==> src/rtl/hdcpu_pkg.sv <==
// Shared encodings for the hardwired teaching-CPU controller:
// beats, console modes, opcodes, ALU settings and the strobe bundle.
package hdcpu_pkg;

    typedef enum logic [2:0] {
        BEAT_W1 = 3'b001,
        BEAT_W2 = 3'b010,
        BEAT_W3 = 3'b100
    } beat_t;

    localparam logic [2:0] SW_RUN  = 3'b000;
    localparam logic [2:0] SW_WMEM = 3'b001;
    localparam logic [2:0] SW_RMEM = 3'b010;
    localparam logic [2:0] SW_RREG = 3'b011;
    localparam logic [2:0] SW_WREG = 3'b100;

    localparam logic [3:0] OP_NOP  = 4'b0000;
    localparam logic [3:0] OP_ADD  = 4'b0001;
    localparam logic [3:0] OP_SUB  = 4'b0010;
    localparam logic [3:0] OP_AND  = 4'b0011;
    localparam logic [3:0] OP_INC  = 4'b0100;
    localparam logic [3:0] OP_LD   = 4'b0101;
    localparam logic [3:0] OP_ST   = 4'b0110;
    localparam logic [3:0] OP_JC   = 4'b0111;
    localparam logic [3:0] OP_JZ   = 4'b1000;
    localparam logic [3:0] OP_JMP  = 4'b1001;
    localparam logic [3:0] OP_OUT  = 4'b1010;
    localparam logic [3:0] OP_IRET = 4'b1011;
    localparam logic [3:0] OP_OR   = 4'b1100;
    localparam logic [3:0] OP_XOR  = 4'b1101;
    localparam logic [3:0] OP_STP  = 4'b1110;
    localparam logic [3:0] OP_EIDI = 4'b1111;

    // 74181-style ALU setting; CIN is active low on the datapath.
    typedef struct packed {
        logic [3:0] s;
        logic       m;
        logic       cin;
    } alu_t;

    localparam alu_t ALU_ADD = '{s: 4'b1001, m: 1'b0, cin: 1'b1};
    localparam alu_t ALU_SUB = '{s: 4'b0110, m: 1'b0, cin: 1'b0};
    localparam alu_t ALU_AND = '{s: 4'b1011, m: 1'b1, cin: 1'b0};
    localparam alu_t ALU_INC = '{s: 4'b0000, m: 1'b0, cin: 1'b0};
    localparam alu_t ALU_OR  = '{s: 4'b1110, m: 1'b1, cin: 1'b0};
    localparam alu_t ALU_XOR = '{s: 4'b0110, m: 1'b1, cin: 1'b0};

    typedef struct packed {
        logic ldc, ldz, cin, m, abus, drw, pcinc, lpc, lar, pcadd;
        logic arinc, selctl, memw, stop, lir, sbus, mbus, short_beat, long_beat;
        logic [3:0] s;
        logic [3:0] sel;
    } ctrl_t;

    function automatic beat_t next_beat(beat_t w, logic short_beat, logic long_beat);
        case (w)
            BEAT_W1: return short_beat ? BEAT_W1 : BEAT_W2;
            BEAT_W2: return long_beat ? BEAT_W3 : BEAT_W1;
            BEAT_W3: return BEAT_W1;
            default: return BEAT_W1;
        endcase
    endfunction

endpackage

==> src/rtl/hdcpu_irq_stack.sv <==
// LIFO holding {PC, C, Z} for each nested interrupt; push on full and
// pop on empty are ignored, and the top entry is visible combinationally.
module hdcpu_irq_stack #(
    parameter int unsigned W    = 10,
    parameter int unsigned NEST = 2
) (
    input  logic         clk,
    input  logic         rst_n,
    input  logic         push,
    input  logic         pop,
    input  logic [W-1:0] din,
    output logic [W-1:0] top,
    output logic         full,
    output logic         empty
);

    localparam int unsigned CW = $clog2(NEST + 1);
    localparam int unsigned AW = (NEST > 1) ? $clog2(NEST) : 1;

    logic [W-1:0]  mem [NEST];
    logic [CW-1:0] count;

    assign full  = (count == CW'(NEST));
    assign empty = (count == '0);
    assign top   = empty ? '0 : mem[AW'(count - CW'(1))];

    always_ff @(posedge clk) begin
        if (!rst_n)
            count <= '0;
        else if (push && !full)
            count <= count + CW'(1);
        else if (pop && !empty)
            count <= count - CW'(1);
    end

    // NOTE: only the occupancy count is reset; entries above it are never read, so the array needs none.
    always_ff @(posedge clk) begin
        if (rst_n && push && !full)
            mem[AW'(count)] <= din;
    end

endmodule

==> src/rtl/hdcpu_irq_ctrl.sv <==
// Hardwired controller for the 8-bit teaching CPU: beat sequencer, console
// and run-mode decode, and prioritised nested interrupts with a save stack.
module hdcpu_irq_ctrl
    import hdcpu_pkg::*;
#(
    parameter int unsigned    DW         = 8,
    parameter int unsigned    NIRQ       = 4,
    parameter int unsigned    NEST       = 2,
    parameter logic [DW-1:0]  VEC_BASE   = 8'hF0,
    parameter int unsigned    VEC_STRIDE = 4
) (
    input  logic            T3,
    input  logic            CLR,
    input  logic [2:0]      SW,
    input  logic [7:0]      IR,
    input  logic            C,
    input  logic            Z,
    input  logic            STEP,
    input  logic [NIRQ-1:0] IRQ,
    input  logic [DW-1:0]   PC_IN,
    output logic [2:0]      W,
    output logic            LDC, LDZ, CIN, M, ABUS, DRW, PCINC, LPC, LAR, PCADD,
    output logic            ARINC, SELCTL, MEMW, STOP, LIR, SBUS, MBUS, SHORT, LONG,
    output logic [3:0]      S,
    output logic [3:0]      SEL,
    output logic [DW-1:0]   PC_OUT,
    output logic            LPC_EXT,
    output logic [1:0]      CZ_OUT,
    output logic            LDCZ_EXT,
    output logic [NIRQ-1:0] IACK,
    output logic            EI,
    output logic [1:0]      ERR
);

    beat_t           w_q, w_d;
    logic            st0_q, st0_d;
    logic [2:0]      sw_q;
    logic            ei_q, ei_d;
    logic [1:0]      err_q, err_d;
    logic            sw_chg, live, adv;
    logic            push_req, pop_req;
    logic            stk_full, stk_empty;
    logic [DW+1:0]   stk_top;
    ctrl_t           ctrl, ctrl_o;
    logic [NIRQ-1:0] irq_first, iack_d;
    logic [DW-1:0]   pc_out_d;
    logic [1:0]      cz_out_d;
    logic            lpc_ext_d, ldcz_ext_d;
    logic            irq_hit;
    int              irq_idx;
    alu_t            alu;
    logic            alu_arith;
    logic            unused_ir_bits;

    assign unused_ir_bits = ^IR[3:1];
    assign sw_chg    = (SW != sw_q);
    assign live      = CLR && !sw_chg;
    assign irq_hit   = |IRQ;
    assign irq_first = IRQ & (~IRQ + NIRQ'(1));

    always_comb begin
        irq_idx = 0;
        for (int i = int'(NIRQ) - 1; i >= 0; i--) begin
            if (IRQ[i])
                irq_idx = i;
        end
    end

    always_comb begin
        alu       = '0;
        alu_arith = 1'b0;
        case (IR[7:4])
            OP_ADD:  begin alu = ALU_ADD; alu_arith = 1'b1; end
            OP_SUB:  begin alu = ALU_SUB; alu_arith = 1'b1; end
            OP_INC:  begin alu = ALU_INC; alu_arith = 1'b1; end
            OP_AND:  alu = ALU_AND;
            OP_OR:   alu = ALU_OR;
            OP_XOR:  alu = ALU_XOR;
            default: alu = '0;
        endcase
    end

    // NOTE: every signal written here gets a default first, so no latches are inferred.
    always_comb begin
        ctrl       = '0;
        iack_d     = '0;
        pc_out_d   = '0;
        cz_out_d   = '0;
        lpc_ext_d  = 1'b0;
        ldcz_ext_d = 1'b0;
        push_req   = 1'b0;
        pop_req    = 1'b0;
        st0_d      = st0_q;
        ei_d       = ei_q;
        err_d      = err_q;

        case (sw_q)
            SW_RUN: begin
                if (!st0_q) begin
                    if (w_q == BEAT_W1) begin
                        ctrl.sbus = 1'b1; ctrl.lpc = 1'b1; ctrl.short_beat = 1'b1; ctrl.stop = 1'b1;
                        st0_d = 1'b1;
                    end
                end else begin
                    case (w_q)
                        BEAT_W1: begin
                            if (ei_q && irq_hit && !stk_full) begin
                                iack_d = irq_first;
                                push_req = 1'b1;
                                ei_d = 1'b0;
                                lpc_ext_d = 1'b1;
                                pc_out_d = VEC_BASE + DW'(irq_idx * VEC_STRIDE);
                                ctrl.short_beat = 1'b1;
                            end else begin
                                ctrl.lir = 1'b1; ctrl.pcinc = 1'b1;
                                if (ei_q && irq_hit)
                                    err_d[1] = 1'b1;
                            end
                        end
                        BEAT_W2: begin
                            case (IR[7:4])
                                OP_ADD, OP_SUB, OP_AND, OP_INC, OP_OR, OP_XOR: begin
                                    ctrl.abus = 1'b1; ctrl.drw = 1'b1; ctrl.ldz = 1'b1;
                                    ctrl.ldc = alu_arith;
                                    ctrl.s = alu.s; ctrl.m = alu.m; ctrl.cin = alu.cin;
                                end
                                OP_LD, OP_ST: begin
                                    ctrl.abus = 1'b1; ctrl.lar = 1'b1; ctrl.long_beat = 1'b1;
                                end
                                OP_JC:   ctrl.pcadd = C;
                                OP_JZ:   ctrl.pcadd = Z;
                                OP_JMP:  begin ctrl.abus = 1'b1; ctrl.lpc = 1'b1; end
                                OP_OUT:  ctrl.abus = 1'b1;
                                OP_STP:  ctrl.stop = 1'b1;
                                OP_EIDI: ei_d = IR[0];
                                OP_IRET: begin
                                    if (!stk_empty) begin
                                        pop_req = 1'b1;
                                        pc_out_d = stk_top[DW+1:2];
                                        cz_out_d = stk_top[1:0];
                                        lpc_ext_d = 1'b1;
                                        ldcz_ext_d = 1'b1;
                                        ei_d = 1'b1;
                                    end else begin
                                        err_d[0] = 1'b1;
                                    end
                                end
                                OP_NOP:  ;
                                default: ;
                            endcase
                        end
                        BEAT_W3: begin
                            if (IR[7:4] == OP_LD) begin
                                ctrl.mbus = 1'b1; ctrl.drw = 1'b1;
                            end else if (IR[7:4] == OP_ST) begin
                                ctrl.abus = 1'b1; ctrl.memw = 1'b1;
                            end
                        end
                        default: ;
                    endcase
                end
            end
            SW_WMEM, SW_RMEM: begin
                if (w_q == BEAT_W1) begin
                    ctrl.selctl = 1'b1; ctrl.stop = 1'b1; ctrl.short_beat = 1'b1;
                    if (!st0_q) begin
                        ctrl.sbus = 1'b1; ctrl.lar = 1'b1;
                        st0_d = 1'b1;
                    end else if (sw_q == SW_WMEM) begin
                        ctrl.sbus = 1'b1; ctrl.memw = 1'b1; ctrl.arinc = 1'b1;
                    end else begin
                        ctrl.mbus = 1'b1; ctrl.arinc = 1'b1;
                    end
                end
            end
            SW_RREG: begin
                if (w_q != BEAT_W3) begin
                    ctrl.selctl = 1'b1; ctrl.stop = 1'b1;
                    ctrl.sel = (w_q == BEAT_W1) ? 4'b0001 : 4'b1011;
                end
            end
            SW_WREG: begin
                if (w_q != BEAT_W3) begin
                    ctrl.sbus = 1'b1; ctrl.selctl = 1'b1; ctrl.drw = 1'b1; ctrl.stop = 1'b1;
                    if (w_q == BEAT_W1)
                        ctrl.sel = st0_q ? 4'b1001 : 4'b0011;
                    else begin
                        ctrl.sel = st0_q ? 4'b1110 : 4'b0110;
                        st0_d = !st0_q;
                    end
                end
            end
            default: ;
        endcase

        // STOP freezes the beat and ST0; STEP lets exactly one advance through.
        adv = !ctrl.stop || STEP;
        w_d = adv ? next_beat(w_q, ctrl.short_beat, ctrl.long_beat) : w_q;
        if (!adv)
            st0_d = st0_q;
    end

    // NOTE: sequential state uses non-blocking assignments so every register samples pre-edge values.
    always_ff @(posedge T3) begin
        if (!CLR) begin
            w_q   <= BEAT_W1;
            st0_q <= 1'b0;
            sw_q  <= SW;
            ei_q  <= 1'b1;
            err_q <= '0;
        end else if (sw_chg) begin
            w_q   <= BEAT_W1;
            st0_q <= 1'b0;
            sw_q  <= SW;
        end else begin
            w_q   <= w_d;
            st0_q <= st0_d;
            ei_q  <= ei_d;
            err_q <= err_d;
        end
    end

    hdcpu_irq_stack #(.W(DW + 2), .NEST(NEST)) u_stack (
        .clk   (T3),
        .rst_n (CLR),
        .push  (push_req && live),
        .pop   (pop_req && live),
        .din   ({PC_IN, C, Z}),
        .top   (stk_top),
        .full  (stk_full),
        .empty (stk_empty)
    );

    assign ctrl_o = CLR ? ctrl : '0;

    assign {LDC, LDZ, CIN, M, ABUS, DRW, PCINC, LPC, LAR, PCADD} =
           {ctrl_o.ldc, ctrl_o.ldz, ctrl_o.cin, ctrl_o.m, ctrl_o.abus, ctrl_o.drw,
            ctrl_o.pcinc, ctrl_o.lpc, ctrl_o.lar, ctrl_o.pcadd};
    assign {ARINC, SELCTL, MEMW, STOP, LIR, SBUS, MBUS, SHORT, LONG} =
           {ctrl_o.arinc, ctrl_o.selctl, ctrl_o.memw, ctrl_o.stop, ctrl_o.lir,
            ctrl_o.sbus, ctrl_o.mbus, ctrl_o.short_beat, ctrl_o.long_beat};
    assign S        = ctrl_o.s;
    assign SEL      = ctrl_o.sel;
    assign IACK     = CLR ? iack_d : '0;
    assign PC_OUT   = CLR ? pc_out_d : '0;
    assign CZ_OUT   = CLR ? cz_out_d : '0;
    assign LPC_EXT  = CLR && lpc_ext_d;
    assign LDCZ_EXT = CLR && ldcz_ext_d;
    assign W        = w_q;
    assign EI       = ei_q;
    assign ERR      = err_q;

endmodule
==> config.mk <==
export PLATFORM = ihp-sg13g2
export DESIGN_NAME = hdcpu_irq_ctrl
export DESIGN_NICKNAME = d
export VERILOG_FILES = /design/src/rtl/hdcpu_pkg.sv /design/src/rtl/hdcpu_irq_stack.sv /design/src/rtl/hdcpu_irq_ctrl.sv
export SDC_FILE = /design/constraint.sdc
export NUM_CORES = 1
export LEC_CHECK = 0
export BUFFER_PORTS_ARGS = -buffer_cell sg13g2_buf_2
export CAP_MARGIN = 20
export CORE_MARGIN = 25
export CORE_UTILIZATION = 45
export CTS_CLUSTER_DIAMETER = 150
export DETAILED_ROUTE_END_ITERATION = 8
export HOLD_SLACK_MARGIN = 0.02
export PLACE_DENSITY = 0.68
export SLEW_MARGIN = 15
export SYNTH_ARGS = -nofsm -noshare
export SYNTH_HDL_FRONTEND = slang
export SYNTH_SLANG_ARGS = --single-unit
==> constraint.sdc <==
create_clock -name T3 -period 3 [get_ports T3]
set_input_delay 0.6 -clock T3 [delete_from_list [all_inputs] [get_ports T3]]
set_output_delay 0.6 -clock T3 [all_outputs]
set_load 0.02 [all_outputs]
=== Word-level counts from Yosys, hierarchy flattened ===
Memory sizes are Yosys's and may differ from the RTL's.
Index checks and enable logic that the tools add are counted.

* Input port bits: 28
* RAM bits: 20
* Logic and storage cells: 200
* Memories kept: 1
* Register bits after elaboration: 12
* Output and inout bits: 49

{| class="wikitable"
|+ Memories
! name !! depth !! bits a word !! read ports !! clocked after Yosys merged registers in !! wr ports !! RTL line !! text
|-
| u_stack.mem || 2 || 10 || 1 || 0 || 1 || hdcpu_irq_stack.sv:20 || <nowiki>logic [W-1:0] mem [NEST];</nowiki>
|}

* Add/sub/neg operators: 4
* Mux-type cells: 117
* Reduce and logical (&&, ||, !) cells: 34
* Bitwise gates (word level): 5
* Eq/ne operators: 32

{| class="wikitable"
|+ Operator list
! kind !! count
|-
| two-way mux 4 bit || 15
|-
| two-way mux 1 bit || 53
|-
| two-way mux 8 bit || 6
|-
| equality test 4 bit, second input constant || 8
|-
| case mux 6 bit (5 select lines) || 1
|-
| two-way mux 27 bit || 1
|-
| two-way mux 2 bit || 12
|-
| two-way mux 5 bit || 4
|-
| two-way mux 6 bit || 3
|-
| equality test 4 x 3 -> 1 bit, second input constant || 4
|-
| case mux 1 bit (2 select lines) || 8
|-
| case mux 8 bit (2 select lines) || 1
|-
| two-way mux 3 bit || 5
|-
| AND reduction 6 bit || 2
|-
| logical AND 1 bit || 11
|-
| OR reduction 10 bit || 1
|-
| equality test 3 x 2 -> 1 bit, second input constant || 3
|-
| case mux 1 bit (3 select lines) || 3
|-
| adder 8 bit, first input constant || 1
|-
| equality test 4 x 2 -> 1 bit, second input constant || 2
|-
| inequality test 2 bit, second input constant || 4
|-
| case mux 2 bit (2 select lines) || 2
|-
| case mux 4 bit (2 select lines) || 1
|-
| OR reduction 2 bit || 4
|-
| other kinds (27) || 37
|}

=== Longest topological paths before layout ===
Gate-level depths: netlist of run 1.

* Depth in word-level cells: 12
* Mapped depth: 7
* Depth with buffers taken out: 6

=== Hierarchy ===
Synthesis of run 1 repeated with hierarchy kept, for this count alone.

* Cells, all modules: 312
* Area total of the unflattened synthesis: 4,350.4 µm²

{| class="wikitable"
|+ By module, submodules not included
! module !! area each (µm²) !! sequential area each (µm²) !! times used !! cells an instance
|-
| hdcpu_irq_ctrl || 2,530.9 || 489.9 || 1 || 229
|-
| hdcpu_irq_stack || 1,819.5 || 1,077.8 || 1 || 83
|}

=== Least setup slack after synthesis of run 1 ===
OpenSTA, ideal clock, no wires.

* Path kind: input port to output port
* From: input IR[7]
* To: output PC_OUT[2]
* Stages: 6
* Path buffers: 2
* Path slack: 939 ps
* Data required time: 2,400 ps
* Arrival: 1,461 ps
* Cells stage by stage: buf_4 -> nand3_1 -> nor4_2 -> nand2b_1 -> buf_2 -> o21ai_1

* Word-level cells in the longest chain between the ends: 6

{| class="wikitable"
|+ RTL lines
! element !! RTL line !! text
|-
| from (decl) || hdcpu_irq_ctrl.sv:15 || <nowiki>input logic [7:0] IR,</nowiki>
|-
| equality test 4 bit || hdcpu_irq_ctrl.sv:121 || <nowiki>case (IR[7:4])</nowiki>
|-
| two-way mux 8 bit || hdcpu_irq_ctrl.sv:121 ||
|-
| case mux 8 bit (2 select lines) || hdcpu_irq_ctrl.sv:105 || <nowiki>case (w_q)</nowiki>
|-
| two-way mux 8 bit || hdcpu_irq_ctrl.sv:99 || <nowiki>if (!st0_q) begin</nowiki>
|-
| two-way mux 8 bit || hdcpu_irq_ctrl.sv:97 || <nowiki>case (sw_q)</nowiki>
|-
| two-way mux 8 bit || hdcpu_irq_ctrl.sv:245 || <nowiki>assign PC_OUT = CLR ? pc_out_d : '0;</nowiki>
|-
| to (decl) || hdcpu_irq_ctrl.sv:26 || <nowiki>output logic [DW-1:0] PC_OUT,</nowiki>
|}

Every way passes these cells.

=== Worst setup path after layout of run 1 ===
* From: input IRQ[1]
* To: output PC_OUT[2]

* Word-level cells in the longest chain between the ends: 8
* Elaborated cells between the ends (all ways): 11
* Those cells by class: add/sub (1); mux (7); reduce/logical (3)

{| class="wikitable"
|+ RTL lines
! element !! RTL line !! text
|-
| from (decl) || hdcpu_irq_ctrl.sv:19 || <nowiki>input logic [NIRQ-1:0] IRQ,</nowiki>
|-
| two-way mux 6 bit / OR reduction 4 bit (equally long branches) || hdcpu_irq_ctrl.sv:64, hdcpu_irq_ctrl.sv:58 ||
|-
| two-way mux 6 bit / logical AND 1 bit (equally long branches) || hdcpu_irq_ctrl.sv:64, hdcpu_irq_ctrl.sv:107 ||
|-
| adder 8 bit / logical AND 1 bit (equally long branches) || hdcpu_irq_ctrl.sv:112, hdcpu_irq_ctrl.sv:107 ||
|-
| two-way mux 8 bit (*) || hdcpu_irq_ctrl.sv:107 || <nowiki>if (ei_q && irq_hit && !stk_full) begin</nowiki>
|-
| case mux 8 bit (2 select lines) (*) || hdcpu_irq_ctrl.sv:105 ||
|-
| two-way mux 8 bit (*) || hdcpu_irq_ctrl.sv:99 ||
|-
| two-way mux 8 bit (*) || hdcpu_irq_ctrl.sv:97 ||
|-
| two-way mux 8 bit (*) || hdcpu_irq_ctrl.sv:245 ||
|}

Mark *: on every way between the ends. The rest lies on a longest branch, timed or not.

==> results.tsv, run 1 <==
metric	value	unit
drtAntennaViolNets	0	
end_kind	primary output	
synth_seq_area_share	0.370	
dp_cells	394	
synth-simple-area-share	0.279	
hold_violations	0	
cp.required	2.40	ns
period_share	0.794	
p_total	871	uW
cts_buffers	9	
ys_ff_latch	32	
die_x	147	microns
slew_violations	0	
cts_root_buf	buf_4	
synth_comb_area_leader	simple AND/OR/NAND/NOR gates	
power_switching	153	uW
p_per_area	170	nW/um^2
grt_usage	0.0646	
grt_pass1_vias	2398	
mostFrequentLayoutCells	73 x buf_2, 36 x nor2_1, 32 x dfrbpq_1, 32 x tiehi, 23 x a21oi_1	
yosysWarnings	1	
ios	77	
initial_utilization	0.465	
reg2reg_from	st0_q	
synthCells	294	
fmax	420	MHz
critical_path_class	input pin to primary output	
postCtsSetupRepairBufs	0	
synthMuxAreaShare	0.0942	
r2r-end	u_stack.mem[1][6]	
power.internal	717	uW
layout_commonest_cell	buf_2	
syn2layout_area_growth	20.9	%
tap_cells	0	
tns	0	ns
slew_headroom	0.876	
tritoncts	done	
synth-compound-area-share	0.151	
reg2reg_depth	6	
die_h	147	microns
port_buffers	73	
seq_power_share	0.666	
wl_per_cell	25.1	microns
ctsResizeCount	0	
leakage	264	nW
hold_path_end	ERR[1]	
dieArea	21600	sq um
stdcell_count	403	
dp_hpwl	8.47	mm
worst_pin_slew	0.311	ns
crit_path_start_kind	input pin	
comb_power_share	0.098	
routed_via_density	5.80	
drive_gt1_frac	0.223	
ys.flop_type	dfrbpq_1	
grt_pass1_wl	15.8	mm
clk_latency	0.22	ns
grt_max_degree	9	
cts.clk_slew.worst_paths	0.04	ns
status	finished clean	
period_minus_slack	2.38	ns
antenna_found_initial	0	
drc_errors	0	
nNetsFinal	433	
vias	2337	
dr.pass1.iters	4	
r2r_slack	1.39	ns
drt_iter0_drc	207	
cp_max_fo	7	
clk_path_buf_depth	2	
fin_util	0.562	
wirelength	10.1	mm
maxCapViolCount	0	
grt_remaining_overflow	0	
rsz0062_at_grt	false	
antennaDiodeCount	0	
synth_cell_type_count	36	
holdBufCountCts	0	
peakVddDrop	1800	uV
drv_fanout	0	
cts_max_level	3	
gp_congestion	0.523	
synth-xor-area-share	0.0171	
core.rowCount	25	
syn-cell-area	4240	sq um
holdPathStages	2	
cp_data_arrival_time	1.78	ns
coreArea	9120	sq um
setup_viol	0	
power.share.switching	0.176	
hold_class	flip-flop to flip-flop	
clock-sinks	32	
skew	0.00434	ns
synth.avg_cell_area	14.4	sq um
clkPwrFrac	0.236	
min_from	ERR[1]	
## worst max-delay path by stage
stage	from	endpoint	slack [ns]
floorplan	IR[7]	PC_OUT[2]	0.94
global placement	IRQ[1]	PC_OUT[3]	0.61
detailed placement	IRQ[1]	PC_OUT[3]	0.61
CTS	IRQ[1]	PC_OUT[3]	0.61
global route	IRQ[1]	PC_OUT[2]	0.48
finish	IRQ[1]	PC_OUT[2]	0.62
## kinds of logic (layout without fill, tap and decap cells)
logic type,count (synthesis),after routing
xor+xnor,5,5
simple gates,129,129
mux,22,22
flops,32,32
other cells,1,32
compound gates,65,65
buf+inv,40,118
## metrics by stage
step / setup slack (ns) / hold WS, ns / cell area (sq um)
finish: 0.618 / 0.296 / 5120
global placement: 0.613 / 0.283 / 4990
CTS: 0.611 / 0.297 / 5120
detailed placement: 0.608 / 0.286 / 4990
floorplan: 0.939 / 0.299 / 4460
global route: 0.476 / 0.325 / 5120
## critical path: stages
cell and delay [ns]:
buf_2 0.07, nor4_1 0.30, or4_1 0.20, or3_1 0.15, buf_1 0.17, nor2_1 0.07, o21ai_1 0.05, o21ai_1 0.06
buf_2 0.11
## layer usage
layer   GRT usage  wire length (microns)  vias up  part of all wire
Metal1          -                      -     1247                 -
Metal5          0                      0        -                 0
Metal4          0                     85        0            0.0084
Metal3     0.0957                   4250       25              0.42
Metal2      0.171                   5780     1065              0.57
## state kept, by name (all words and copies together), names as in the netlist
| signal | cells |
|---|---|
| W | 3 |
| st0_q | 1 |
| u_stack.count | 2 |
| EI | 1 |
| u_stack.mem | 20 |
| sw_q | 3 |
| ERR | 2 |
## power by group through the flow
stage                     combinational [mW]  sequential [mW]  clock [mW]
after floorplan                       0.0596            0.585           0
after global placement                0.0824            0.586           0
after detailed placement              0.0838            0.586           0
after CTS                             0.0841            0.580       0.213
after global routing                  0.0947            0.580       0.229
final                                 0.0851            0.580       0.206
## area by class of cell
| class | instances | area [sq um] |
|---|---|---|
| fillers | 568 | 4000 |
| multi-input cells | 221 | 2300 |
| flip-flops and latches | 32 | 1570 |
| repair buffers | 94 | 815 |
| tie cells | 32 | 232 |
| clock buffers | 9 | 131 |
| inverters | 15 | 81.6 |
## cells in the mapped netlist (4+ instances only)
cell type	count	area (sq um)
a21oi_1	23	209
a22oi_1	15	163
and2_1	6	54.4
buf_1	15	109
buf_4	5	72.6
buf_8	4	94.3
dfrbpq_1	32	1570
inv_1	15	81.6
mux2_1	22	399
nand2_1	16	116
nand2b_1	9	81.6
nand3_1	11	99.8
nand4_1	7	76.2
nor2_1	36	261
nor2b_1	7	63.5
nor3_1	10	90.7
nor4_1	5	54.4
o21ai_1	22	200
or3_1	4	50.8
xnor2_1	4	58.1
Note: power is estimated with default switching activity, not from simulation.
==> run 2, diff against run 1 <==
- PLACE_DENSITY: 0.68 -> 0.71
- clock period: 3 -> 1.9 ns (I/O delays scaled with it)
==> results.tsv, run 2 (synthesized netlist as in run 1, its figures left out) <==
metric	value	unit	change
status	finished clean		
hold_class	input pin to flip-flop		
dp_hpwl	8.38	mm	-1.1%
r2r_slack	0.45	ns	-0.94 ns
p_total	1.38	mW	+58%
skew	0.00465	ns	+0.000312 ns
period_minus_slack	1.75	ns	
tap_cells	0		unchanged
metal3RoutedLength	4.39	mm	+3.2%
antennaDiodeCount	0		unchanged
grt_pass1_vias	2358		-1.7%
drtAntennaViolNets	0		unchanged
slew_violations	0		unchanged
layout_commonest_cell	buf_2		
coreArea	9120	sq um	unchanged
setup_viol	0		unchanged
hold_violations	0		unchanged
power.share.switching	0.175		-0.000790
drive_gt1_frac	0.231		+0.00800
die_x	147	microns	unchanged
fmax	571	MHz	
clock-sinks	32		unchanged
syn2layout_area_growth	23.6	%	
ff_latch_area	1570	sq um	+0.12%
cp_data_arrival_time	1.37	ns	-0.41 ns
dieArea	21600	sq um	unchanged
grt_max_degree	9		unchanged
tritoncts	done		
drc_errors	0		unchanged
reg2reg_depth	8		+2
worst_pin_slew	0.258	ns	-0.0525 ns
mostFrequentLayoutCells	74 x buf_2, 36 x nor2_1, 32 x tiehi		
holdPathStages	1		-1
wirelength	10.1	mm	-0.30%
wl_per_cell	24.3	microns	-3.2%
leakage	262	nW	-1.0%
rsz0062_at_grt	false		
peakVddDrop	2300	uV	+28%
nNetsFinal	445		+2.8%
n_fill_cell	546		-3.9%
period_share	0.922		
antenna_found_initial	0		unchanged
p_per_area	263	nW/um^2	+55%
routed_via_density	5.83		+0.60%
hold_path_end	sw_q[2]		
grt_usage	0.0630		-0.00162
grt_remaining_overflow	0		unchanged
clk_latency	0.22	ns	about the same
post-place-ws	0.130	ns	-0.479 ns
dpl_cell_area	5080	sq um	+1.8%
grt_pass1_wl	15.3	mm	-3.0%
port_buffers	73		unchanged
worst_slack	0.148	ns	-0.469 ns
wl_metal2	5.21	mm	-9.9%
slew_headroom	0.897		+0.0209
drt_iter0_drc	181		-13%
critical_path_class	flip-flop to primary output		
end_kind	primary output		
r2r-end	st0_q		
vias	2421		+3.6%
cp_max_fo	7		unchanged
die_h	147	microns	unchanged
cts_max_level	3		unchanged
dr.pass1.iters	4		unchanged
ios	77		unchanged
clk_path_buf_depth	2		unchanged
reg2reg_from	sw_q[0]		
multi_input_area	2300	sq um	+0.32%
drv_fanout	0		unchanged
largest_reg_flops	20		unchanged
initial_utilization	0.465		unchanged
cts.clk_slew.worst_paths	0.04	ns	about the same
cts_root_buf	buf_4		
crit_path_start_kind	flip-flop		
min_from	SW[2]		
fin_area	5230	sq um	+2.2%
maxCapViolCount	0		unchanged
cts_buffers	9		unchanged
hold_slack	0.259	ns	-0.0368 ns
core.rowCount	25		unchanged
power.internal	1.13	mW	+58%
tns	0	ns	unchanged
comb_power_share	0.101		+0.003
power_switching	241	uW	+57%
seq_power_share	0.664		-0.002
gp_congestion	0.522		-0.15%
regMostFlops	u_stack.mem		
cp.required	1.52	ns	-0.88 ns
wl_metal4	490	microns	+480%
clkPwrFrac	0.235		about the same
run 2: cell type report:
class	instances	area share
clock buffer	9	0.0250
sequential	32	0.300
inverter	15	0.0156
tie	32	0.0444
timing repair buffer	106	0.175
multi-input combinational	221	0.440
run 2: timing repair:
item | 4_1_cts | 5_1_grt
endpoints found under the setup margin | 0 | 16
gates resized for setup | 0 | 3
hold buffers | 0 | 0
setup buffers | 0 | 1
run 2: worst max-delay path by stage:
stage	start	depth (start not counted)	slack, ns	endpoint
after floorplan	IR[7]	6	0.28	PC_OUT[2]
after global placement	IRQ[1]	7	0.13	PC_OUT[7]
after detailed placement	IRQ[1]	7	0.13	PC_OUT[7]
after CTS	sw_q[0]	7	0.07	LONG
after global routing	sw_q[0]	7	0.02	SEL[1]
final	sw_q[2]	8	0.15	PC_OUT[7]
run 2: critical path: stages (launching register included):
cell and delay (ns):
dfrbpq_1 0.23, nor2_2 0.11, nand3_1 0.10, buf_4 0.11, buf_1 0.09, nand2b_1 0.10
buf_1 0.15, o21ai_1 0.13, buf_2 0.13
run 2: per-layer routing:
layer   track usage  part of all wire
Metal2        0.167              0.52
Metal3       0.0936              0.43
Metal4            0             0.049
Metal5            0                 0
run 2: stage by stage:
step,std cells,utilization
after floorplan,325,-
after global placement,405,0.557
after detailed placement,405,0.557
after CTS,414,0.572
after global routing,415,0.574
final,415,0.574
run 2: power groups by stage:
stage	sequential (mW)	combinational (mW)	clock [mW]
2_1_floorplan	0.923	0.0940	0
4_1_cts	0.914	0.137	0.332
5_1_grt	0.914	0.154	0.360
6_report	0.914	0.139	0.323
3_5_place_dp	0.924	0.137	0
3_3_place_gp	0.923	0.134	0
